This run uses the ASAP7 PDK with modified .lib files. The gates' delay, capacitance and power values were changed, so the results differ from those of the original ASAP7. The other PDK files (.lef, .gds, wire RC) are unchanged.

--- src/rtl/dcsk_symbol_modulator.sv ---
// Purpose : serial DCSK modulator. Each symbol is a reference slot that forwards beta chaos
//           samples, followed by an information slot that replays them scaled by +1 or -1.
// Latency : 1 cycle from chaos sample acceptance to chip_o; a symbol is exactly 2*beta chips.
// Backpr. : chip_ready_i low freezes the output register and stalls both slots. A chaos gap
//           stalls the reference slot. New bits are refused mid-symbol.
// Ports   : clk/rst_n; bit_valid_i/bit_i/sf_i/bit_ready_o (one bit and spreading factor per
//           symbol); chaos_valid_i/chaos_i/chaos_ready_o (sample stream); chip_valid_o/chip_o/
//           chip_ready_i with sym_first_o/sym_last_o framing; busy_o while a symbol is in flight.

package spreading_factors_pkg;
  typedef enum logic [1:0] {SF2 = 2'd0, SF4 = 2'd1, SF8 = 2'd2, SF16 = 2'd3} sf_t;
endpackage

module dcsk_symbol_modulator
  import spreading_factors_pkg::*;
#(
  parameter int DATA_W   = 8,
  parameter int MAX_BETA = 16
) (
  input  logic                     clk,
  input  logic                     rst_n,
  input  sf_t                      sf_i,
  input  logic                     bit_valid_i,
  input  logic                     bit_i,
  output logic                     bit_ready_o,
  input  logic                     chaos_valid_i,
  input  logic signed [DATA_W-1:0] chaos_i,
  output logic                     chaos_ready_o,
  output logic                     chip_valid_o,
  output logic signed [DATA_W-1:0] chip_o,
  input  logic                     chip_ready_i,
  output logic                     sym_first_o,
  output logic                     sym_last_o,
  output logic                     busy_o
);

  localparam int CW = $clog2(MAX_BETA);
  localparam logic signed [DATA_W-1:0] S_MIN = {1'b1, {(DATA_W-1){1'b0}}};
  localparam logic signed [DATA_W-1:0] S_MAX = ~S_MIN;

  typedef enum logic [1:0] {IDLE, REF, INFO} state_t;

  state_t                    state;
  logic [CW-1:0]             cnt;
  logic [CW-1:0]             last_idx;   // beta-1 of the symbol in flight
  logic                      bit_q;
  logic signed [DATA_W-1:0]  replay_buf [MAX_BETA];

  logic                      out_free;
  logic                      ref_take;
  logic                      info_load;
  logic                      last_load;
  logic                      bit_take;
  logic [CW-1:0]             sf_last_idx;
  logic signed [DATA_W-1:0]  replay_sample;
  logic signed [DATA_W-1:0]  info_chip;

  // The output register can take a new chip when empty or being drained this cycle.
  assign out_free      = !chip_valid_o || chip_ready_i;
  assign chaos_ready_o = (state == REF) && out_free;
  assign ref_take      = chaos_ready_o && chaos_valid_i;
  assign info_load     = (state == INFO) && out_free;
  assign last_load     = info_load && (cnt == last_idx);
  // Accepting the next bit on the final info load lets symbols run back-to-back.
  assign bit_ready_o   = (state == IDLE) || last_load;
  assign bit_take      = bit_valid_i && bit_ready_o;
  assign busy_o        = (state != IDLE);
  assign sf_last_idx   = CW'((32'd2 << sf_i) - 32'd1);

  // Information chip: replay as-is for bit=1, saturating negation for bit=0.
  always_comb begin
    replay_sample = replay_buf[cnt];
    info_chip     = replay_sample;
    if (!bit_q) begin
      if (replay_sample == S_MIN) info_chip = S_MAX;
      else                        info_chip = -replay_sample;
    end
  end

  // Replay storage needs no reset: every entry read in INFO was written in REF first.
  always_ff @(posedge clk) begin
    if (ref_take) replay_buf[cnt] <= chaos_i;
  end

  always_ff @(posedge clk or negedge rst_n) begin
    if (!rst_n) begin
      state        <= IDLE;
      cnt          <= '0;
      last_idx     <= '0;
      bit_q        <= 1'b0;
      chip_valid_o <= 1'b0;
      chip_o       <= '0;
      sym_first_o  <= 1'b0;
      sym_last_o   <= 1'b0;
    end else begin
      // Drain: overridden below if a new chip is loaded in the same cycle.
      if (chip_valid_o && chip_ready_i) begin
        chip_valid_o <= 1'b0;
        sym_first_o  <= 1'b0;
        sym_last_o   <= 1'b0;
      end
      case (state)
        IDLE: begin
          if (bit_take) begin
            bit_q    <= bit_i;
            last_idx <= sf_last_idx;
            cnt      <= '0;
            state    <= REF;
          end
        end
        REF: begin
          if (ref_take) begin
            chip_valid_o <= 1'b1;
            chip_o       <= chaos_i;
            sym_first_o  <= (cnt == '0);
            sym_last_o   <= 1'b0;
            if (cnt == last_idx) begin
              cnt   <= '0;
              state <= INFO;
            end else begin
              cnt <= cnt + CW'(1);
            end
          end
        end
        INFO: begin
          if (info_load) begin
            chip_valid_o <= 1'b1;
            chip_o       <= info_chip;
            sym_first_o  <= 1'b0;
            sym_last_o   <= last_load;
            if (last_load) begin
              cnt <= '0;
              if (bit_take) begin
                bit_q    <= bit_i;
                last_idx <= sf_last_idx;
                state    <= REF;
              end else begin
                state <= IDLE;
              end
            end else begin
              cnt <= cnt + CW'(1);
            end
          end
        end
        default: state <= IDLE;
      endcase
    end
  end

endmodule

--- config.mk ---
export PLATFORM = asap7
export DESIGN_NAME = dcsk_symbol_modulator
export DESIGN_NICKNAME = d
export VERILOG_FILES = /design/src/rtl/dcsk_symbol_modulator.sv
export SDC_FILE = /design/constraint.sdc
export NUM_CORES = 1
export LEC_CHECK = 0
export BUFFER_PORTS_ARGS = -buffer_cell BUFx2_ASAP7_75t_R
export CORE_AREA = 1 1 26.2 13.9
export CORNER = TC
export CTS_BUF_LIST = BUFx4_ASAP7_75t_R
export CTS_CLUSTER_DIAMETER = 15
export DETAILED_ROUTE_END_ITERATION = 10
export DIE_AREA = 0 0 27.2 14.9
export PLACE_DENSITY_LB_ADDON = 0.12
export RECOVER_POWER = 50
export SYNTH_ARGS = -nofsm -noshare
export SYNTH_HDL_FRONTEND = slang
export SYNTH_SLANG_ARGS = --single-unit
export TC_NLDM_LIB_FILES = /design/modified/asap7sc7p5t_AO_RVT_TT_nldm_211120.lib /design/modified/asap7sc7p5t_INVBUF_RVT_TT_nldm_220122.lib /design/modified/asap7sc7p5t_OA_RVT_TT_nldm_211120.lib /design/modified/asap7sc7p5t_SIMPLE_RVT_TT_nldm_211120.lib /design/modified/asap7sc7p5t_SEQ_RVT_TT_nldm_220123.lib
--- constraint.sdc ---
# times in ps, capacitances in fF
create_clock -name clk -period 496 [get_ports clk]
set_input_delay 124 -clock clk [delete_from_list [all_inputs] [get_ports clk]]
set_output_delay 124 -clock clk [all_outputs]
set_load 1 [all_outputs]
--- asap7_excerpts/config.mk ---
# Some lines of asap7/config.mk
# The design's config.mk overrides what is set with ?=.
export DONT_USE_CELLS          = *x1p*_ASAP7* *xp*_ASAP7*
export DONT_USE_CELLS          += SDF* ICG*
export PLACE_DENSITY ?= 0.60
export MIN_ROUTING_LAYER       ?= M2
export MIN_CLK_ROUTING_LAYER   ?= M4
export MAX_ROUTING_LAYER       ?= M7
--- asap7_excerpts/tech.lef ---
# Some lines of asap7/lef/asap7_tech_1x_201209.lef
LAYER M1
  TYPE ROUTING ;
  DIRECTION VERTICAL ;
  PITCH 0.036 ;
  WIDTH 0.018 ;
END M1
LAYER M2
  TYPE ROUTING ;
  DIRECTION HORIZONTAL ;
  WIDTH 0.018 ;
  PITCH 0.045 0.036 ;
END M2
LAYER M3
  TYPE ROUTING ;
  DIRECTION VERTICAL ;
  PITCH 0.036 ;
  WIDTH 0.018 ;
END M3
LAYER M4
  TYPE ROUTING ;
  DIRECTION HORIZONTAL ;
  PITCH 0.048 ;
  WIDTH 0.024 ;
END M4
LAYER M5
  TYPE ROUTING ;
  DIRECTION VERTICAL ;
  PITCH 0.048 ;
  WIDTH 0.024 ;
END M5
LAYER M6
  TYPE ROUTING ;
  DIRECTION HORIZONTAL ;
  PITCH 0.064 ;
  WIDTH 0.032 ;
END M6
LAYER M7
  TYPE ROUTING ;
  DIRECTION VERTICAL ;
  PITCH 0.064 ;
  WIDTH 0.032 ;
  TYPE ROUTING ;
  DIRECTION VERTICAL ;
END M7
# Some lines of asap7/lef/asap7sc7p5t_28_R_1x_220121a.lef
SITE asap7sc7p5t
  CLASS CORE ;
  SIZE 0.054 BY 0.270 ;
END asap7sc7p5t
--- asap7_excerpts/setRC.tcl ---
# Some lines of asap7/setRC.tcl
# Resistance in kohm and capacitance in fF, per um of wire. Final timing uses extracted values instead.
set_layer_rc -layer M2 -resistance 4.62311E-02 -capacitance 1.84542E-01
set_layer_rc -layer M3 -resistance 3.63251E-02 -capacitance 1.53955E-01
set_layer_rc -layer M4 -resistance 2.03083E-02 -capacitance 1.89434E-01
set_layer_rc -layer M5 -resistance 1.93005E-02 -capacitance 1.71593E-01
set_layer_rc -layer M6 -resistance 1.18619E-02 -capacitance 1.76146E-01
set_layer_rc -layer M7 -resistance 1.25311E-02 -capacitance 1.47030E-01
set_wire_rc -signal -resistance 3.23151E-02 -capacitance 1.73323E-01
set_wire_rc -clock -resistance 5.13971E-02 -capacitance 1.44549E-01
--- asap7_excerpts/modified/cells.lib ---
/* modified .lib (not the original values) */
/* An excerpt, not the whole library; the values are the modified ones that the flow read. It holds,
   for a selection of cell families, the type with the most total area after synthesis (run 1). It
   also covers part of the worst setup path after layout (run 1). Delay tables are given for some
   arcs of that path, cut to the rows and columns near its slews and loads. Where several tables fit
   an arc's edges, the slowest sets its delay; tables that set no delay on this path are left out.
   The other tables are samples, cut to their first index points. All files have the units and
   conditions of the first. Other cells, attributes and tables are omitted. */
/* /design/modified/asap7sc7p5t_AO_RVT_TT_nldm_211120.lib (modified) */
library (asap7sc7p5t_AO_RVT_TT_nldm_211120) {
  delay_model : table_lookup;
  capacitive_load_unit (1,ff);
  leakage_power_unit : "1pW";
  time_unit : "1ps";
  voltage_unit : "1V";
  nom_voltage : 0.7;
  lu_table_template (delay_template_7x7_x1) {
    variable_1 : input_net_transition;
    variable_2 : total_output_net_capacitance;
  }
  power_lut_template (power_template_7x7_x1) {
    variable_1 : input_transition_time;
    variable_2 : total_output_net_capacitance;
  }
  cell (AO21x1_ASAP7_75t_R) {
    area : 0.08748;
    leakage_power () {
      value : 76.4398;
    }
    pin (Y) {
      direction : output;
      function : "(A1 * A2) + (B)";
      timing () {
        related_pin : "A1";
        timing_sense : positive_unate;
        timing_type : combinational;
        cell_rise (delay_template_7x7_x1) {
          index_1 ("5, 10");
          index_2 ("0.72, 1.44, 2.88");
          values ( \
            "16.3236, 19.5276, 25.3494", \
            "17.4083, 20.6107, 26.4272" \
          );
        }
      }
      internal_power () {
        related_pin : "B";
        when : "(!A1 * !A2)";
        rise_power (power_template_7x7_x1) {
          index_1 ("5, 10");
          index_2 ("0.72, 1.44");
          values ( \
            "0.057611, 0.0599218", \
            "0.0552398, 0.0574201" \
          );
        }
      }
    }
    pin (A1) {
      direction : input;
      capacitance : 0.594947;
    }
    pin (A2) {
      direction : input;
      capacitance : 0.609921;
    }
    pin (B) {
      direction : input;
      capacitance : 0.610689;
    }
  }
}
/* /design/modified/asap7sc7p5t_INVBUF_RVT_TT_nldm_220122.lib (modified) */
library (asap7sc7p5t_INVBUF_RVT_TT_nldm_211120) {
  lu_table_template (delay_template_7x7_x1) {
    variable_1 : input_net_transition;
    variable_2 : total_output_net_capacitance;
  }
  cell (BUFx2_ASAP7_75t_R) {
    area : 0.0729;
    leakage_power () {
      value : 114.598;
    }
    pin (Y) {
      direction : output;
      function : "A";
      timing () {
        related_pin : "A";
        timing_sense : positive_unate;
        timing_type : combinational;
        cell_rise (delay_template_7x7_x1) {
          index_1 ("20, 40");
          index_2 ("1.44, 2.88");
          values ( \
            "23.3181, 26.7908", \
            "29.0106, 32.592" \
          );
        }
      }
    }
    pin (A) {
      direction : input;
      capacitance : 0.550307;
    }
  }
  cell (INVx1_ASAP7_75t_R) {
    area : 0.04374;
    leakage_power () {
      value : 45.0197;
    }
    pin (Y) {
      direction : output;
      function : "!A";
      timing () {
        related_pin : "A";
        timing_sense : negative_unate;
        timing_type : combinational;
        cell_rise (delay_template_7x7_x1) {
          index_1 ("5, 10");
          index_2 ("0.72, 1.44, 2.88");
          values ( \
            "10.2226, 14.5651, 23.0517", \
            "12.8751, 17.1915, 25.6231" \
          );
        }
      }
    }
    pin (A) {
      direction : input;
      capacitance : 0.582732;
    }
  }
}
/* /design/modified/asap7sc7p5t_OA_RVT_TT_nldm_211120.lib (modified) */
library (asap7sc7p5t_OA_RVT_TT_nldm_211120) {
  lu_table_template (delay_template_7x7_x1) {
    variable_1 : input_net_transition;
    variable_2 : total_output_net_capacitance;
  }
  cell (OA211x2_ASAP7_75t_R) {
    area : 0.11664;
    leakage_power () {
      value : 115.666;
    }
    pin (Y) {
      direction : output;
      function : "(A1 * B * C) + (A2 * B * C)";
      timing () {
        related_pin : "A1";
        timing_sense : positive_unate;
        timing_type : combinational;
        cell_rise (delay_template_7x7_x1) {
          index_1 ("5, 10");
          index_2 ("1.44, 2.88, 5.76");
          values ( \
            "22.9233, 26.5714, 32.6623", \
            "24.1511, 27.8038, 33.8875" \
          );
        }
      }
    }
    pin (A1) {
      direction : input;
      capacitance : 0.429521;
    }
    pin (A2) {
      direction : input;
      capacitance : 0.454879;
    }
    pin (B) {
      direction : input;
      capacitance : 0.346555;
    }
    pin (C) {
      direction : input;
      capacitance : 0.35592;
    }
  }
}
/* /design/modified/asap7sc7p5t_SIMPLE_RVT_TT_nldm_211120.lib (modified) */
library (asap7sc7p5t_SIMPLE_RVT_TT_nldm_211120) {
  lu_table_template (delay_template_7x7_x1) {
    variable_1 : input_net_transition;
    variable_2 : total_output_net_capacitance;
  }
  power_lut_template (power_template_7x7_x1) {
    variable_1 : input_transition_time;
    variable_2 : total_output_net_capacitance;
  }
  cell (AND2x2_ASAP7_75t_R) {
    area : 0.08748;
    leakage_power () {
      value : 83.8802;
    }
    pin (Y) {
      direction : output;
      function : "(A * B)";
    }
    pin (A) {
      direction : input;
      capacitance : 0.391494;
    }
    pin (B) {
      direction : input;
      capacitance : 0.426321;
    }
  }
  cell (AND4x1_ASAP7_75t_R) {
    area : 0.10206;
    pin (Y) {
      direction : output;
      function : "(A * B * C * D)";
      timing () {
        related_pin : "C";
        timing_sense : positive_unate;
        timing_type : combinational;
        cell_rise (delay_template_7x7_x1) {
          index_1 ("10, 20");
          index_2 ("2.88, 5.76");
          values ( \
            "42.9306, 55.7128", \
            "44.8177, 57.5897" \
          );
        }
      }
    }
    pin (A) {
      direction : input;
      capacitance : 0.481642;
    }
    pin (B) {
      direction : input;
      capacitance : 0.447542;
    }
    pin (C) {
      direction : input;
      capacitance : 0.444936;
    }
    pin (D) {
      direction : input;
      capacitance : 0.459901;
    }
  }
  cell (NAND2x1_ASAP7_75t_R) {
    area : 0.08748;
    leakage_power () {
      value : 60.2154;
    }
    pin (Y) {
      direction : output;
      function : "(!A) + (!B)";
      timing () {
        related_pin : "A";
        timing_sense : negative_unate;
        timing_type : combinational;
        cell_fall (delay_template_7x7_x1) {
          index_1 ("40, 80, 160");
          index_2 ("1.44, 2.88");
          values ( \
            "16.146, 21.292", \
            "20.3078, 26.8935", \
            "24.8366, 34.0759" \
          );
        }
      }
      timing () {
        related_pin : "B";
        timing_sense : negative_unate;
        timing_type : combinational;
        cell_rise (delay_template_7x7_x1) {
          index_1 ("10, 20, 40");
          index_2 ("0.72, 1.44, 2.88");
          values ( \
            "10.0604, 13.0369, 18.8519", \
            "13.1753, 16.6121, 22.425", \
            "17.5981, 22.2872, 29.5873" \
          );
        }
      }
    }
    pin (A) {
      direction : input;
      capacitance : 0.831754;
    }
    pin (B) {
      direction : input;
      capacitance : 0.831878;
    }
  }
  cell (NOR2x1_ASAP7_75t_R) {
    area : 0.08748;
    leakage_power () {
      value : 68.9328;
    }
    pin (Y) {
      direction : output;
      function : "(!A * !B)";
      timing () {
        related_pin : "A";
        timing_sense : negative_unate;
        timing_type : combinational;
        cell_rise (delay_template_7x7_x1) {
          index_1 ("5, 10");
          index_2 ("0.72, 1.44");
          values ( \
            "10.0658, 13.1087", \
            "11.6966, 14.7635" \
          );
        }
      }
      internal_power () {
        related_pin : "B";
        rise_power (power_template_7x7_x1) {
          index_1 ("5, 10, 20");
          index_2 ("0.72, 1.44, 2.88");
          values ( \
            "0.173342, 0.176739, 0.17918", \
            "0.167846, 0.173073, 0.174523", \
            "0.164073, 0.166858, 0.169953" \
          );
        }
      }
    }
    pin (A) {
      direction : input;
      capacitance : 0.931265;
    }
    pin (B) {
      direction : input;
      capacitance : 0.945977;
    }
  }
  cell (OR3x1_ASAP7_75t_R) {
    area : 0.08748;
    leakage_power () {
      value : 97.7986;
    }
    pin (Y) {
      direction : output;
      function : "(A) + (B) + (C)";
      timing () {
        related_pin : "A";
        timing_sense : positive_unate;
        timing_type : combinational;
        cell_rise (delay_template_7x7_x1) {
          index_1 ("5, 10, 20");
          index_2 ("0.72, 1.44, 2.88");
          values ( \
            "12.2403, 15.0558, 20.4062", \
            "13.782, 16.5921, 21.951", \
            "16.427, 19.2439, 24.6087" \
          );
        }
      }
    }
    pin (A) {
      direction : input;
      capacitance : 0.656575;
    }
    pin (B) {
      direction : input;
      capacitance : 0.613899;
    }
    pin (C) {
      direction : input;
      capacitance : 0.614216;
    }
  }
  cell (TIEHIx1_ASAP7_75t_R) {
    area : 0.04374;
    leakage_power () {
      value : 0.596246;
    }
    pin (H) {
      direction : output;
      function : "1";
    }
  }
  cell (XNOR2x2_ASAP7_75t_R) {
    area : 0.16038;
    leakage_power () {
      value : 179.768;
    }
    pin (Y) {
      direction : output;
      function : "(A * B) + (!A * !B)";
      timing () {
        related_pin : "A";
        timing_sense : negative_unate;
        timing_type : combinational;
        when : "!B";
        cell_rise (delay_template_7x7_x1) {
          index_1 ("40, 80");
          index_2 ("1.44, 2.88");
          values ( \
            "39.8577, 43.4385", \
            "46.0331, 49.6014" \
          );
        }
      }
    }
    pin (A) {
      direction : input;
      capacitance : 0.992108;
    }
    pin (B) {
      direction : input;
      capacitance : 0.959155;
    }
  }
}
/* /design/modified/asap7sc7p5t_SEQ_RVT_TT_nldm_220123.lib (modified) */
library (asap7sc7p5t_SEQ_RVT_TT_nldm_220123) {
  lu_table_template (delay_template_7x7) {
    variable_1 : input_net_transition;
    variable_2 : total_output_net_capacitance;
  }
  power_lut_template (passive_power_template_7x1) {
    variable_1 : input_transition_time;
  }
  cell (DFFASRHQNx1_ASAP7_75t_R) {
    area : 0.37908;
    pin (QN) {
      direction : output;
      function : "IQN";
      timing () {
        related_pin : "CLK";
        timing_sense : non_unate;
        timing_type : rising_edge;
        cell_fall (delay_template_7x7) {
          index_1 ("10, 20, 40, 80");
          index_2 ("1.44, 2.88");
          values ( \
            "74.8224, 86.1818", \
            "79.0211, 90.3828", \
            "86.1024, 97.4674", \
            "96.3751, 107.743" \
          );
        }
      }
    }
    pin (CLK) {
      direction : input;
      capacitance : 0.421238;
    }
    pin (D) {
      direction : input;
      capacitance : 0.511128;
    }
    pin (RESETN) {
      direction : input;
      capacitance : 0.673209;
    }
    pin (SETN) {
      direction : input;
      capacitance : 0.9823;
    }
    ff (IQN,IQNN) {
      clear : "!SETN";
      clocked_on : "CLK";
      next_state : "!D";
      preset : "!RESETN";
    }
  }
  cell (DFFHQNx1_ASAP7_75t_R) {
    area : 0.2916;
    leakage_power () {
      value : 130.95;
    }
    pin (QN) {
      direction : output;
      function : "IQN";
    }
    pin (CLK) {
      direction : input;
      capacitance : 0.43201;
      internal_power () {
        when : "(!D * !QN)";
        fall_power (passive_power_template_7x1) {
          index_1 ("5, 10, 20");
          values ( \
            "0.321349, 0.319427, 0.316123" \
          );
        }
      }
    }
    pin (D) {
      direction : input;
      capacitance : 0.508528;
    }
    ff (IQN,IQNN) {
      clocked_on : "CLK";
      next_state : "!D";
    }
  }
}
(results with the modified .lib)
Word-level counts from Yosys, hierarchy flattened
Memories as Yosys holds them, arrays and structs flattened.
Cells that the tools add are included.
Widths: inputs -> output; s select.
Word-level totals
  flip-flop bits (word level): 22
  memory bits (writable): 128
  input bits: 16
  output and inout bits: 14
  word-level logic and storage cells: 81
  memories: 1
Operators by class
  $add $sub $neg: 3
  equal/unequal tests: 9
  shift operators: 1
  multiplexer cells: 40
  reductions and logical operators: 19
Memories
  replay_buf: depth 16, width 8, rd ports 1, clocked after memory_dff 0, wr ports 1, RTL line 47  | logic signed [DATA_W-1:0] replay_buf [MAX_BETA];
Operators with widths (number)
  $mux 4: 8
  $mux 8: 4
  $pmux 8 s2: 1
  $mux 1: 15
  $pmux 4 s3: 1
  $mux 2: 5
  $eq 8x8->1 const B: 1
  $ne 2x2->1 const B: 4
  $neg 8->8: 1
  $pmux 1 s2: 4
  $pmux 4 s2: 1
  $logic_and 1x1->1: 6
  $pmux 2 s3: 1
  $reduce_and 3->1: 2
  $reduce_bool 2->1: 3
  $reduce_and 5->1: 1
  $add 4x1->4 const B: 1
  $eq 4x4->1: 1
  $logic_not 4->1: 1
  $reduce_and 4->1: 1
  $shl 2x2->4 const A: 1
  $sub 4x1->4 const B: 1
  $reduce_bool 3->1: 1
  $eq 2x1->1 const B: 1
  other kinds (5): 6

Depth between registers and ports, before layout
Gate-level depths: netlist (run 1).
  depth in word-level cells: 10
  depth in mapped cells: 11
  gate-level depth less buffers: 8

Least setup slack after synthesis (run 1)
Ideal clock, no wire load.
  kind: reg2reg
  start point: register cnt[0]
  end point: register chip_o[5]
  setup time: 25.0 ps
  data arrival time: 362.4 ps
  required time: 471.0 ps
  setup slack: 108.6 ps
  stages on the path, launching flop included: 10
  path buffers: 1
  clock period less this slack: 387.4 ps
  cell sequence: DFFASRHQNx1 INVx4 BUFx2 OA211x2 OA33x2 NAND3x1 AND4x2 AO21x2 XOR2x1 AO221x2
Between the ends
  longest elaborated chain between the ends: 6
  elaborated cells between the ends (all ways): 7
  classes of those cells: add/sub: 1; eq/ne: 1; mux: 4; memory: 1
RTL lines
  from (decl): RTL line 44  | logic [CW-1:0] cnt;
  from (signal assigned): RTL line 121  | cnt <= cnt + CW'(1);
  from (signal assigned): RTL line 141  | cnt <= cnt + CW'(1);
  $mem_v2 16x8 (*)
  $neg 8->8 / $eq 8x8->1 (equally long branches): RTL line 76, 75
  $mux 8: RTL line 75  | if (replay_sample == S_MIN) info_chip = S_MAX;
  $mux 8 (*): RTL line 74  | if (!bit_q) begin
  $mux 8 (*): RTL line 126  | if (info_load) begin
  $pmux 8 s2 (*): RTL line 102  | case (state)
  to (signal assigned): RTL line 114  | chip_o <= chaos_i;
  to (signal assigned): RTL line 128  | chip_o <= info_chip;
  to (decl): RTL line 30  | output logic signed [DATA_W-1:0] chip_o,
Every way passes the cells marked *; elsewhere a longest branch is shown, timed or not. The select of a mux whose other input is x is not followed.
A chain may end at the register's enable or synchronous reset.

Worst setup path in the final report (run 1)
  start point: register cnt[0]
  end point: output port bit_ready_o
Between the ends
  longest elaborated chain between the ends: 3
RTL lines
  $eq 4x4->1: RTL line 63  | assign last_load = info_load && (cnt == last_idx);
  $logic_and 1x1->1: RTL line 63
  $logic_or 1x1->1: RTL line 65  | assign bit_ready_o = (state == IDLE) || last_load;
  to (decl): RTL line 25  | output logic bit_ready_o,
No other way between the ends.

Cells and area after synthesis (run 1), for the excerpt's cell types
Instances and area
  DFFHQNx1: number 128, area 37.325 um^2
  AO21x1: number 123, area 10.760 um^2
  NOR2x1: number 99, area 8.661 um^2
  NAND2x1: number 98, area 8.573 um^2
  DFFASRHQNx1: number 22, area 8.340 um^2
  OA211x2: number 59, area 6.882 um^2
  INVx1: number 77, area 3.368 um^2
  BUFx2: number 34, area 2.479 um^2
  OR3x1: number 24, area 2.100 um^2
  AND2x2: number 20, area 1.750 um^2
  AND4x1: number 15, area 1.531 um^2
  XNOR2x2: number 8, area 1.283 um^2
  TIEHIx1: number 1, area 0.044 um^2
  other types (30): number 142, area 16.505 um^2
  all cells: number 850, area 109.598 um^2

Cell delays on the worst setup path of the routed design (run 1)
Loads are pin plus wire capacitance. Wire resistance can move a delay away from a plain table lookup.
Launch
  kind: reg2out
  clock arrival at the launching flip-flop: 82.7 ps
Arcs
  DFFASRHQNx1: pins CLK->QN, edge in and out rise->fall, wire delay to the input 0.0 ps, input slew 27.2 ps, fanout 2, load 1.98 fF, arc delay 85.8 ps, arrival at the output 168.4 ps
  BUFx6f: pins A->Y, edge in and out fall->fall, wire delay to the input 0.1 ps, input slew 40.3 ps, fanout 44, load 32.20 fF, arc delay 39.8 ps, arrival at the output 208.3 ps
  XNOR2x2: pins A->Y, edge in and out fall->rise, wire delay to the input 1.2 ps, input slew 51.1 ps, fanout 1, load 0.57 fF, arc delay 39.4 ps, arrival at the output 248.9 ps
  AND4x1: pins C->Y, edge in and out rise->rise, wire delay to the input 0.0 ps, input slew 10.5 ps, fanout 4, load 3.80 fF, arc delay 46.8 ps, arrival at the output 295.8 ps
  NAND2x1: pins A->Y, edge in and out rise->fall, wire delay to the input 0.7 ps, input slew 43.6 ps, fanout 2, load 1.87 fF, arc delay 18.0 ps, arrival at the output 314.5 ps
  NAND2x1: pins B->Y, edge in and out fall->rise, wire delay to the input 0.2 ps, input slew 19.4 ps, fanout 2, load 1.52 fF, arc delay 16.7 ps, arrival at the output 331.4 ps
  BUFx2: pins A->Y, edge in and out rise->rise, wire delay to the input 0.1 ps, input slew 21.6 ps, fanout 1, load 1.14 fF, arc delay 23.0 ps, arrival at the output 354.5 ps
At the end point
  data arrival time: 354.6 ps
  required time: 372.0 ps
  setup slack: 17.4 ps

(results with the modified .lib)
==> results of run 1 <==
-- synth_stat cells --
library cell	count
INVx1	77
BUFx6f	4
AO21x1	123
AOI21x1	1
AO22x2	1
AND2x2	20
XOR2x1	1
OR3x1	24
OA31x2	1
AO221x2	1
NOR3x1	5
INVx3	1
AND4x1	15
NAND2x2	1
BUFx12f	2
TIEHIx1	1
NOR2x1	99
AO211x2	4
OA211x2	59
AO21x2	3
AO31x2	1
AOI211x1	1
NAND3x1	3
AND5x1	1
OA21x2	36
BUFx4f	1
NAND2x1	98
OAI21x1	4
OR2x2	4
AND3x1	18
AO32x1	2
OA222x2	2
INVx2	1
DFFHQNx1	128
DFFASRHQNx1	22
OR4x1	4
OA33x2	10
BUFx2	34
AND4x2	1
INVx4	1
BUFx3	26
OA22x2	1
XNOR2x2	8
-- kinds of logic after synthesis --
kind of cell,Yosys count,synth area share [%]
and+or+nand+nor,293,24.3
DFF,150,41.7
AOI/OAI and AO/OA,250,24.0
xor gates and xnor gates,9,1.33
buffers and inverters,147,8.73
other,1,0.0399
-- what timing repair did --
action,CTS,global route
gates cloned,0,0
hold buffers,0,0
setup endpoints to repair,1,1
setup buffers,1,1
-- registers in the layout, summed over array words and instances (netlist names) --
name          cells
replay_buf      128
chip_o            8
cnt               4
last_idx          4
state             2
bit_q             1
chip_valid_o      1
sym_first_o       1
sym_last_o        1
-- final timing paths --
path,start,endpoint,slack [ps],cells after the start
max,cnt[0]$_DFFE_PN0P_,bit_ready_o,17,6
min,rst_n,last_idx[1]$_DFFE_PN0P_,38,1
max reg2reg,cnt[0]$_DFFE_PN0P_,chip_o[2]$_DFFE_PN0P_,67,11
min reg2reg,last_idx[0]$_DFFE_PN0P_,last_idx[0]$_DFFE_PN0P_,68,1
max in group asynchronous,rst_n,chip_o[2]$_DFFE_PN0P_,419,1
min in group clk,sf_i[1],last_idx[2]$_DFFE_PN0P_,58,2
-- routing by layer --
metal	GRT usage, %	vias to the layer above
M5	1.94	0
M6	0	0
M3	11.0	323
M7	0	-
M2	23.0	4200
M4	2.12	52
M1	-	2907
-- metrics by stage --
step | area (um^2) | total power [mW] | worst slack, ps
final | 116 | 1.16 | 17.4
after global routing | 116 | 1.22 | 0.931
after CTS | 116 | 1.16 | 10.2
after detailed placement | 113 | 0.982 | 73.5
after global placement | 113 | 0.985 | 79.9
after floorplan | 111 | 0.885 | 109
-- layout make-up --
cell class / count / area [um^2]
multi-input cells: 552 / 54.3
repair buffers: 59 / 4.90
inverters: 80 / 3.59
fillers: 1575 / 204
tie cells: 22 / 0.962
clock inverters: 14 / 1.04
well taps: 118 / 3.44
clock buffers: 18 / 1.84
flip-flops and latches: 150 / 45.7
-- power by group --
group	switching, mW	internal [mW]
registers	0.0693	0.301
clock network	0.129	0.0526
logic	0.348	0.258
total	0.547	0.612
-- worst max-delay path, stage by stage, from the launching register on --
cell and delay (ps):
DFFASRHQNx1 86, BUFx6f 40, XNOR2x2 39, AND4x1 47, NAND2x1 18, NAND2x1 17, BUFx2 23
==> impl_metrics.tcl, run 1 <==
set metrics [dict create \
    outcome "complete, no violations" \
    highest_layer "M5" \
    area_growth_pct 5.61 \
    irDropWorstVdd_mv 2.03 \
    die_area_um2 405 \
    clkLatencyLatePin_ps 84 \
    clockBufferDepth 2 \
    relSlewSlack_pct 47.3 \
    fin_crit_sh_pct 96.5 \
    postSynthCellCount 850 \
    numPortBuffers 29 \
    grt_pass1_vias 6285 \
    cts.sinks 150 \
    core.rowCount 47 \
    numCtsBuffers 17 \
    ioPinCount 30 \
    drive_gt1_share_pct 27.4 \
    crit_fanout 44 \
    power_leakage_nw 66.4 \
    num-nets-final 898 \
    cts_root_buffer "BUFx4" \
    worst_slew_pin_slew_ps 169 \
    grt.total_usage_pct 7.67 \
    post_cts_resized 0 \
    cts.clk_slew.worst_paths_ps 27 \
    post-place-cells 979 \
    syn_avg_cell_area_um2 0.129 \
    critPathLaunchType "flop" \
    crit_type "flop to primary output" \
    power.density_nw_per_um2 10000 \
    post-route-util_pct 36.2 \
    period_minus_slack_ps 479 \
    max_freq_mhz 2090 \
    cp_data_arrival_time_ps 355 \
    drc 0 \
    synth_top_area_share_pct 34.1 \
    final_common_cell "DFFHQNx1" \
    hold_viol 0 \
    final.setup_skew_ps 6.44 \
    synthDistinctLibCells 43 \
    grt_max_degree 45 \
    die_h_um 14.9 \
    layout_common_cells "DFFHQNx1 (128), AO21x1 (123), NOR2x1 (99)" \
    dp.final_hpwl_mm 1.74 \
    synth_area_um2 110 \
    setup_viol 0 \
    vias 7482 \
    die_w_um 27.2 \
    core_area_um2 319 \
    setup_tns_ps 0 \
    ys_warn_count 1 \
    cap_violations 0 \
    dr_wl_m4_um 160 \
    seq_area_frac_synth_pct 41.7 \
    drtIter0Drc 192 \
    stdcell_count 1013 \
    globalRoute.totalOverflow 0 \
    wl_mm 2.54 \
    ant_nets 0 \
    ys_top_cells_by_area "DFFHQNx1 (34%), AO21x1 (9.8%), NOR2x1 (7.9%)" \
    gp_congestion 0.551 \
    maxSlewViolCount 0 \
    hold_class "input port to asynchronous set/reset pin" \
    vias_per_cell 7.39 \
    dr_wl_m3_um 948 \
    htreeDepth 4 \
    hold_slack_ps 38.5 \
    drt-wirelength-per-cell_um 2.51 \
    required_ps 372 \
    start_util_pct 34.3 \
    ys_ff_latch 150 \
    endpoint_kind "primary output" \
    cts_tree "done" \
    diodes 0 \
    yosysTopAreaCell "DFFHQNx1" \
    grt_pass1_wl_mm 3.76 \
    firstDrtPassIters 4 \
    drt-m2-wl_mm 1.38 \
    rsz0062_at_grt "false" \
]
Power figures use the tool's default switching activity.
==> run 2, diff against run 1 <==
--- a/config.mk
+++ b/config.mk
@@ -6,12 +6,11 @@
 export NUM_CORES = 1
 export LEC_CHECK = 0
 export BUFFER_PORTS_ARGS = -buffer_cell BUFx2_ASAP7_75t_R
-export CORE_AREA = 1 1 26.2 13.9
+export CORE_AREA = 1 1 24.6 13.1
 export CORNER = TC
-export CTS_BUF_LIST = BUFx4_ASAP7_75t_R
 export CTS_CLUSTER_DIAMETER = 15
 export DETAILED_ROUTE_END_ITERATION = 10
-export DIE_AREA = 0 0 27.2 14.9
+export DIE_AREA = 0 0 25.6 14.1
 export PLACE_DENSITY_LB_ADDON = 0.12
 export RECOVER_POWER = 50
 export SYNTH_ARGS = -nofsm -noshare
(results with the modified .lib)
==> impl_metrics.tcl, run 2 (synthesized netlist as in run 1, its figures left out) <==
set metrics [dict create \
    power_leakage_nw 71.4 \
    seqPwrFrac_pct 28.5 \
    vias_per_cell 7.81 \
    num-nets-final 888 \
    start_util_pct 39.2 \
    outcome "complete, no violations" \
    ctsHoldBuffers 0 \
    post-place-cells 940 \
    power.density_nw_per_um2 11200 \
    setup_tns_ps 0 \
    max_freq_mhz 2070 \
    grt-busiest-layer "M2" \
    cap_violations 0 \
    grt_pass1_vias 6730 \
    numPortBuffers 29 \
    clkLatencyLatePin_ps 87 \
    diodes 0 \
    switching_share_pct 43.9 \
    firstDrtPassIters 4 \
    setup_viol 0 \
    largest_reg_flops 128 \
    dp.final_hpwl_mm 1.72 \
    endpoint_kind "primary output" \
    stdcell_count 973 \
    period_minus_slack_ps 483 \
    area_growth_pct 7.82 \
    numCtsBuffers 17 \
    relSlewSlack_pct 54.5 \
    cts_tree "done" \
    core_area_um2 280 \
    wl_mm 2.50 \
    reg2reg_slack_ps 62 \
    layout_common_cells "DFFHQNx1 (128), AO21x1 (123), NOR2x1 (99)" \
    htreeDepth 4 \
    worst_slew_pin_slew_ps 146 \
    post-route-util_pct 42.2 \
    gp_congestion 0.599 \
    top_regs "replay_buf: 128 flops, chip_o: 8 flops" \
    grt_use_m3_pct 14.5 \
    grt_pass1_wl_mm 3.79 \
    drive_gt1_share_pct 26.7 \
    m2_usage_pct 22.5 \
    gr-usage-m4_pct 3.64 \
    largest-register "replay_buf" \
    final.setup_skew_ps 8.44 \
    die_area_um2 361 \
    core.rowCount 44 \
    combPwrFrac_pct 45.6 \
    pre_cts_ws_ps 68.6 \
    critPathLaunchType "flop" \
    grt_max_degree 53 \
    grt.total_usage_pct 8.74 \
    crit_fanout 44 \
    fin_ws_ps 12.6 \
    cts.sinks 150 \
    final_common_cell "DFFHQNx1" \
    crit_type "flop to primary output" \
    clkPwrFrac_pct 25.9 \
    die_h_um 14.1 \
    required_ps 372 \
    ioPinCount 30 \
    p_sw_mw 0.581 \
    hold_class "input port to asynchronous set/reset pin" \
    hold_viol 0 \
    cts_root_buffer "BUFx8" \
    die_w_um 25.6 \
    cts.clk_slew.worst_paths_ps 16 \
    globalRoute.totalOverflow 0 \
    maxSlewViolCount 0 \
    intPower_mw 0.741 \
    drc 0 \
    vias 7602 \
    fin_crit_sh_pct 97.5 \
    ant_nets 0 \
    rsz0062_at_grt "false" \
    drt-wirelength-per-cell_um 2.57 \
    drtIter0Drc 233 \
    cp_data_arrival_time_ps 359 \
    total_power_mw 1.32 \
    clockBufferDepth 2 \
    irDropWorstVdd_mv 2.81 \
]
-- run 2: changes by cell type in the layout (fill, tap and decap cells not counted), sizes merged --
cell and delta:
BUF -6, INV -4
-- run 2: path summary, 6_finish.rpt --
check	start	to	cells past startpoint
worst max register to register	cnt[1]$_DFFE_PN0P_	chip_o[5]$_DFFE_PN0P_	10
worst max-delay path	cnt[0]$_DFFE_PN0P_	bit_ready_o	6
worst min register to register	last_idx[0]$_DFFE_PN0P_	last_idx[0]$_DFFE_PN0P_	1
max in group asynchronous	rst_n	chip_o[0]$_DFFE_PN0P_	1
worst min-delay path	rst_n	last_idx[0]$_DFFE_PN0P_	1
min in group clk	sf_i[1]	last_idx[2]$_DFFE_PN0P_	2
-- run 2: metrics by stage --
| step | hold WS (ps) | cell area, um^2 |
|---|---|---|
| 2_1_floorplan | 66.8 | 111 |
| 5_1_grt | 40.4 | 118 |
| 6_report | 41.0 | 118 |
| 3_5_place_dp | 69.5 | 111 |
| 4_1_cts | 41.4 | 118 |
| 3_3_place_gp | 70.2 | 111 |
-- run 2: area by class of cell --
type,count,area (um^2)
Sequential cell,150,45.7
Clock buffer,22,6.17
Clock inverter,10,0.831
Timing Repair Buffer,49,4.08
Tie cell,22,0.962
Fill cell,1336,162
Multi-Input combinational cell,552,54.3
Inverter,80,3.57
Tap cell,88,2.57
-- run 2: power groups by stage --
stage / registers, mW / logic (mW) / clock network, mW
detailed placement: 0.382 / 0.596 / 0
global route: 0.383 / 0.636 / 0.360
CTS: 0.378 / 0.598 / 0.347
finish: 0.377 / 0.603 / 0.343
global placement: 0.382 / 0.594 / 0
floorplan: 0.373 / 0.512 / 0
-- run 2: per-layer routing --
| metal | wire length (um) | vias to the layer above | part of all wire (%) |
|---|---|---|---|
| M7 | 0 | - | 0 |
| M6 | 1 | 0 | 0.040 |
| M5 | 57 | 2 | 2.3 |
| M4 | 251 | 63 | 10 |
| M3 | 1030 | 444 | 41 |
| M2 | 1160 | 4206 | 46 |
| M1 | - | 2887 | - |
-- run 2: critical path, cell delays in order, from the launching register on --
cell         delay, ps
DFFASRHQNx1         81
BUFx10              44
XNOR2x2             38
AND4x1              47
NAND2x1             18
NAND2x1             17
BUFx2               23
-- run 2: timing repair --
item | CTS | global route
endpoints found under the setup margin | 0 | 1
gates resized for setup | 0 | 2
setup buffers | 0 | 1
==> run 3, diff against run 2 <==
--- a/config.mk
+++ b/config.mk
@@ -8,6 +8,7 @@
 export BUFFER_PORTS_ARGS = -buffer_cell BUFx2_ASAP7_75t_R
 export CORE_AREA = 1 1 24.6 13.1
 export CORNER = TC
+export CTS_BUF_LIST = BUFx8_ASAP7_75t_R
 export CTS_CLUSTER_DIAMETER = 15
 export DETAILED_ROUTE_END_ITERATION = 10
 export DIE_AREA = 0 0 25.6 14.1
==> constraint.sdc (replaced) <==
# times in ps, capacitances in fF
create_clock -name clk -period 437 [get_ports clk]
set_input_delay 109.25 -clock clk [delete_from_list [all_inputs] [get_ports clk]]
set_output_delay 109.25 -clock clk [all_outputs]
set_load 1 [all_outputs]
(results with the modified .lib)
==> impl_metrics.tcl, run 3 (synthesized netlist as in run 1, its figures left out) <==
set metrics [dict create \
    outcome "complete, no violations" \
    period_minus_slack_ps 432 \
    numPortBuffers 29 \
    combPwrFrac_pct 51.4 \
    fin_crit_sh_pct 98.9 \
    max_stage_delay_ps 81 \
    globalRoute.totalOverflow 0 \
    cts.clk_slew.worst_paths_ps 18 \
    fillers 1378 \
    seqPwrFrac_pct 29.5 \
    top_regs "replay_buf: 128 flops, chip_o: 8 flops" \
    path_cells "BUFx3 > BUFx6f > NAND2x1 > OA211x2 > OA33x2 > NAND3x1 > AND4x2 > AO31x2 > OA222x2 > AO21x2" \
    crit_fanout 27 \
    final.setup_skew_ps 5.20 \
    drive_gt1_share_pct 29.6 \
    critPathBufInv 2 \
    required_ps 484 \
    setup_tns_ps 0 \
    drtIter0Drc 194 \
    intPower_mw 0.792 \
    final_cell_area_um2 119 \
    final_common_cell "DFFHQNx1" \
    wl_mm 2.61 \
    fin_ws_ps 4.75 \
    cts.sinks 150 \
    drt-wirelength-per-cell_um 2.59 \
    core_area_um2 280 \
    ctsHoldBuffers 0 \
    slowest_stage "DFFASRHQNx1" \
    grt_pass1_vias 6735 \
    post-place-cells 951 \
    crit_family "compound AO/OA/AOI/OAI gates" \
    die_h_um 14.1 \
    maxSlewViolCount 0 \
    largest_reg_flops 128 \
    numCtsBuffers 17 \
    ant_nets 0 \
    placed_cell_area_um2 112 \
    core.rowCount 44 \
    hold_class "input port to asynchronous set/reset pin" \
    vias_per_cell 7.74 \
    cts_root_buffer "BUFx8" \
    regArea_um2 45.7 \
    clkLatencyLatePin_ps 70 \
    grt.total_usage_pct 8.83 \
    power.density_nw_per_um2 12100 \
    p_sw_mw 0.649 \
    hold_viol 0 \
    vias 7779 \
    relSlewSlack_pct 58.7 \
    largest-register "replay_buf" \
    htreeDepth 4 \
    clkPwrFrac_pct 19.0 \
    max_freq_mhz 2310 \
    post-route-util_pct 42.6 \
    drc 0 \
    num-nets-final 920 \
    cts_tree "done" \
    die_w_um 25.6 \
    ioPinCount 30 \
    switching_share_pct 45.0 \
    total_power_mw 1.44 \
    setup_viol 0 \
    die_area_um2 361 \
    pre_cts_ws_ps 34.4 \
    area_growth_pct 8.70 \
    rsz0062_at_grt "true" \
    hold_slack_ps 41.6 \
    critPathLaunchType "flop" \
    firstDrtPassIters 4 \
    diodes 0 \
    layout_common_cells "DFFHQNx1 (128), AO21x1 (123), NOR2x1 (99)" \
    endpoint_kind "flop" \
    cap_violations 0 \
    power_leakage_nw 72.0 \
    gp_congestion 0.591 \
    grt_pass1_wl_mm 3.83 \
    cp_data_arrival_time_ps 480 \
    crit_type "flop to flop" \
    worst_slew_pin_slew_ps 132 \
    stdcell_count 1005 \
    clockBufferDepth 2 \
    grt_max_degree 28 \
    start_util_pct 39.2 \
    multiInputGateArea_um2 54.4 \
    dp.final_hpwl_mm 1.74 \
    irDropWorstVdd_mv 3.23 \
]
[run 3: cell types whose count changed in the layout (fill, tap and decap cells not counted), sizes merged]
cell / before / now
BUF: 71 / 103
[run 3: layer usage]
metal	vias to the layer above	part of all wire, %	track usage [%]	routed length (um)
M1	2951	-	-	-
M2	4340	47	23.4	1220
M3	436	41	14.5	1070
M4	52	11	3.64	274
M5	0	1.8	1.96	47
M6	0	0	0	0
M7	-	0	0	0
[run 3: worst paths after layout]
kind	slack, ps	cells after the start	to	startpoint
max in group asynchronous	358	1	chip_o[1]$_DFFE_PN0P_	rst_n
min in group clk	60	2	last_idx[2]$_DFFE_PN0P_	sf_i[1]
hold reg to reg	70	1	last_idx[0]$_DFFE_PN0P_	last_idx[0]$_DFFE_PN0P_
setup reg to reg	5	10	chip_o[3]$_DFFE_PN0P_	cnt[1]$_DFFE_PN0P_
setup / recovery	5	10	chip_o[3]$_DFFE_PN0P_	cnt[1]$_DFFE_PN0P_
hold / removal	42	1	last_idx[1]$_DFFE_PN0P_	rst_n
[run 3: layout make-up]
cell class / instances / share of cell area, %
multi-input combinational: 552 / 45.6
sequential: 150 / 38.3
timing repair buffer: 81 / 6.08
clock buffer: 22 / 3.23
inverter: 80 / 3.05
tap: 88 / 2.15
tie: 22 / 0.808
clock inverter: 10 / 0.698
[run 3: repair_timing]
action / 4_1_cts / 5_1_grt
setup endpoints to repair: 1 / 7
setup buffers: 6 / 13
resized for setup: 5 / 10
pin swaps: 1 / 13
gates cloned: 2 / 3
[run 3: power by group through the flow]
stage | Clock [mW] | Combinational (mW) | Sequential [mW]
after floorplan | 0 | 0.581 | 0.423
after global placement | 0 | 0.682 | 0.436
after detailed placement | 0 | 0.686 | 0.433
after CTS | 0.277 | 0.705 | 0.426
after global routing | 0.292 | 0.779 | 0.433
final | 0.274 | 0.741 | 0.426
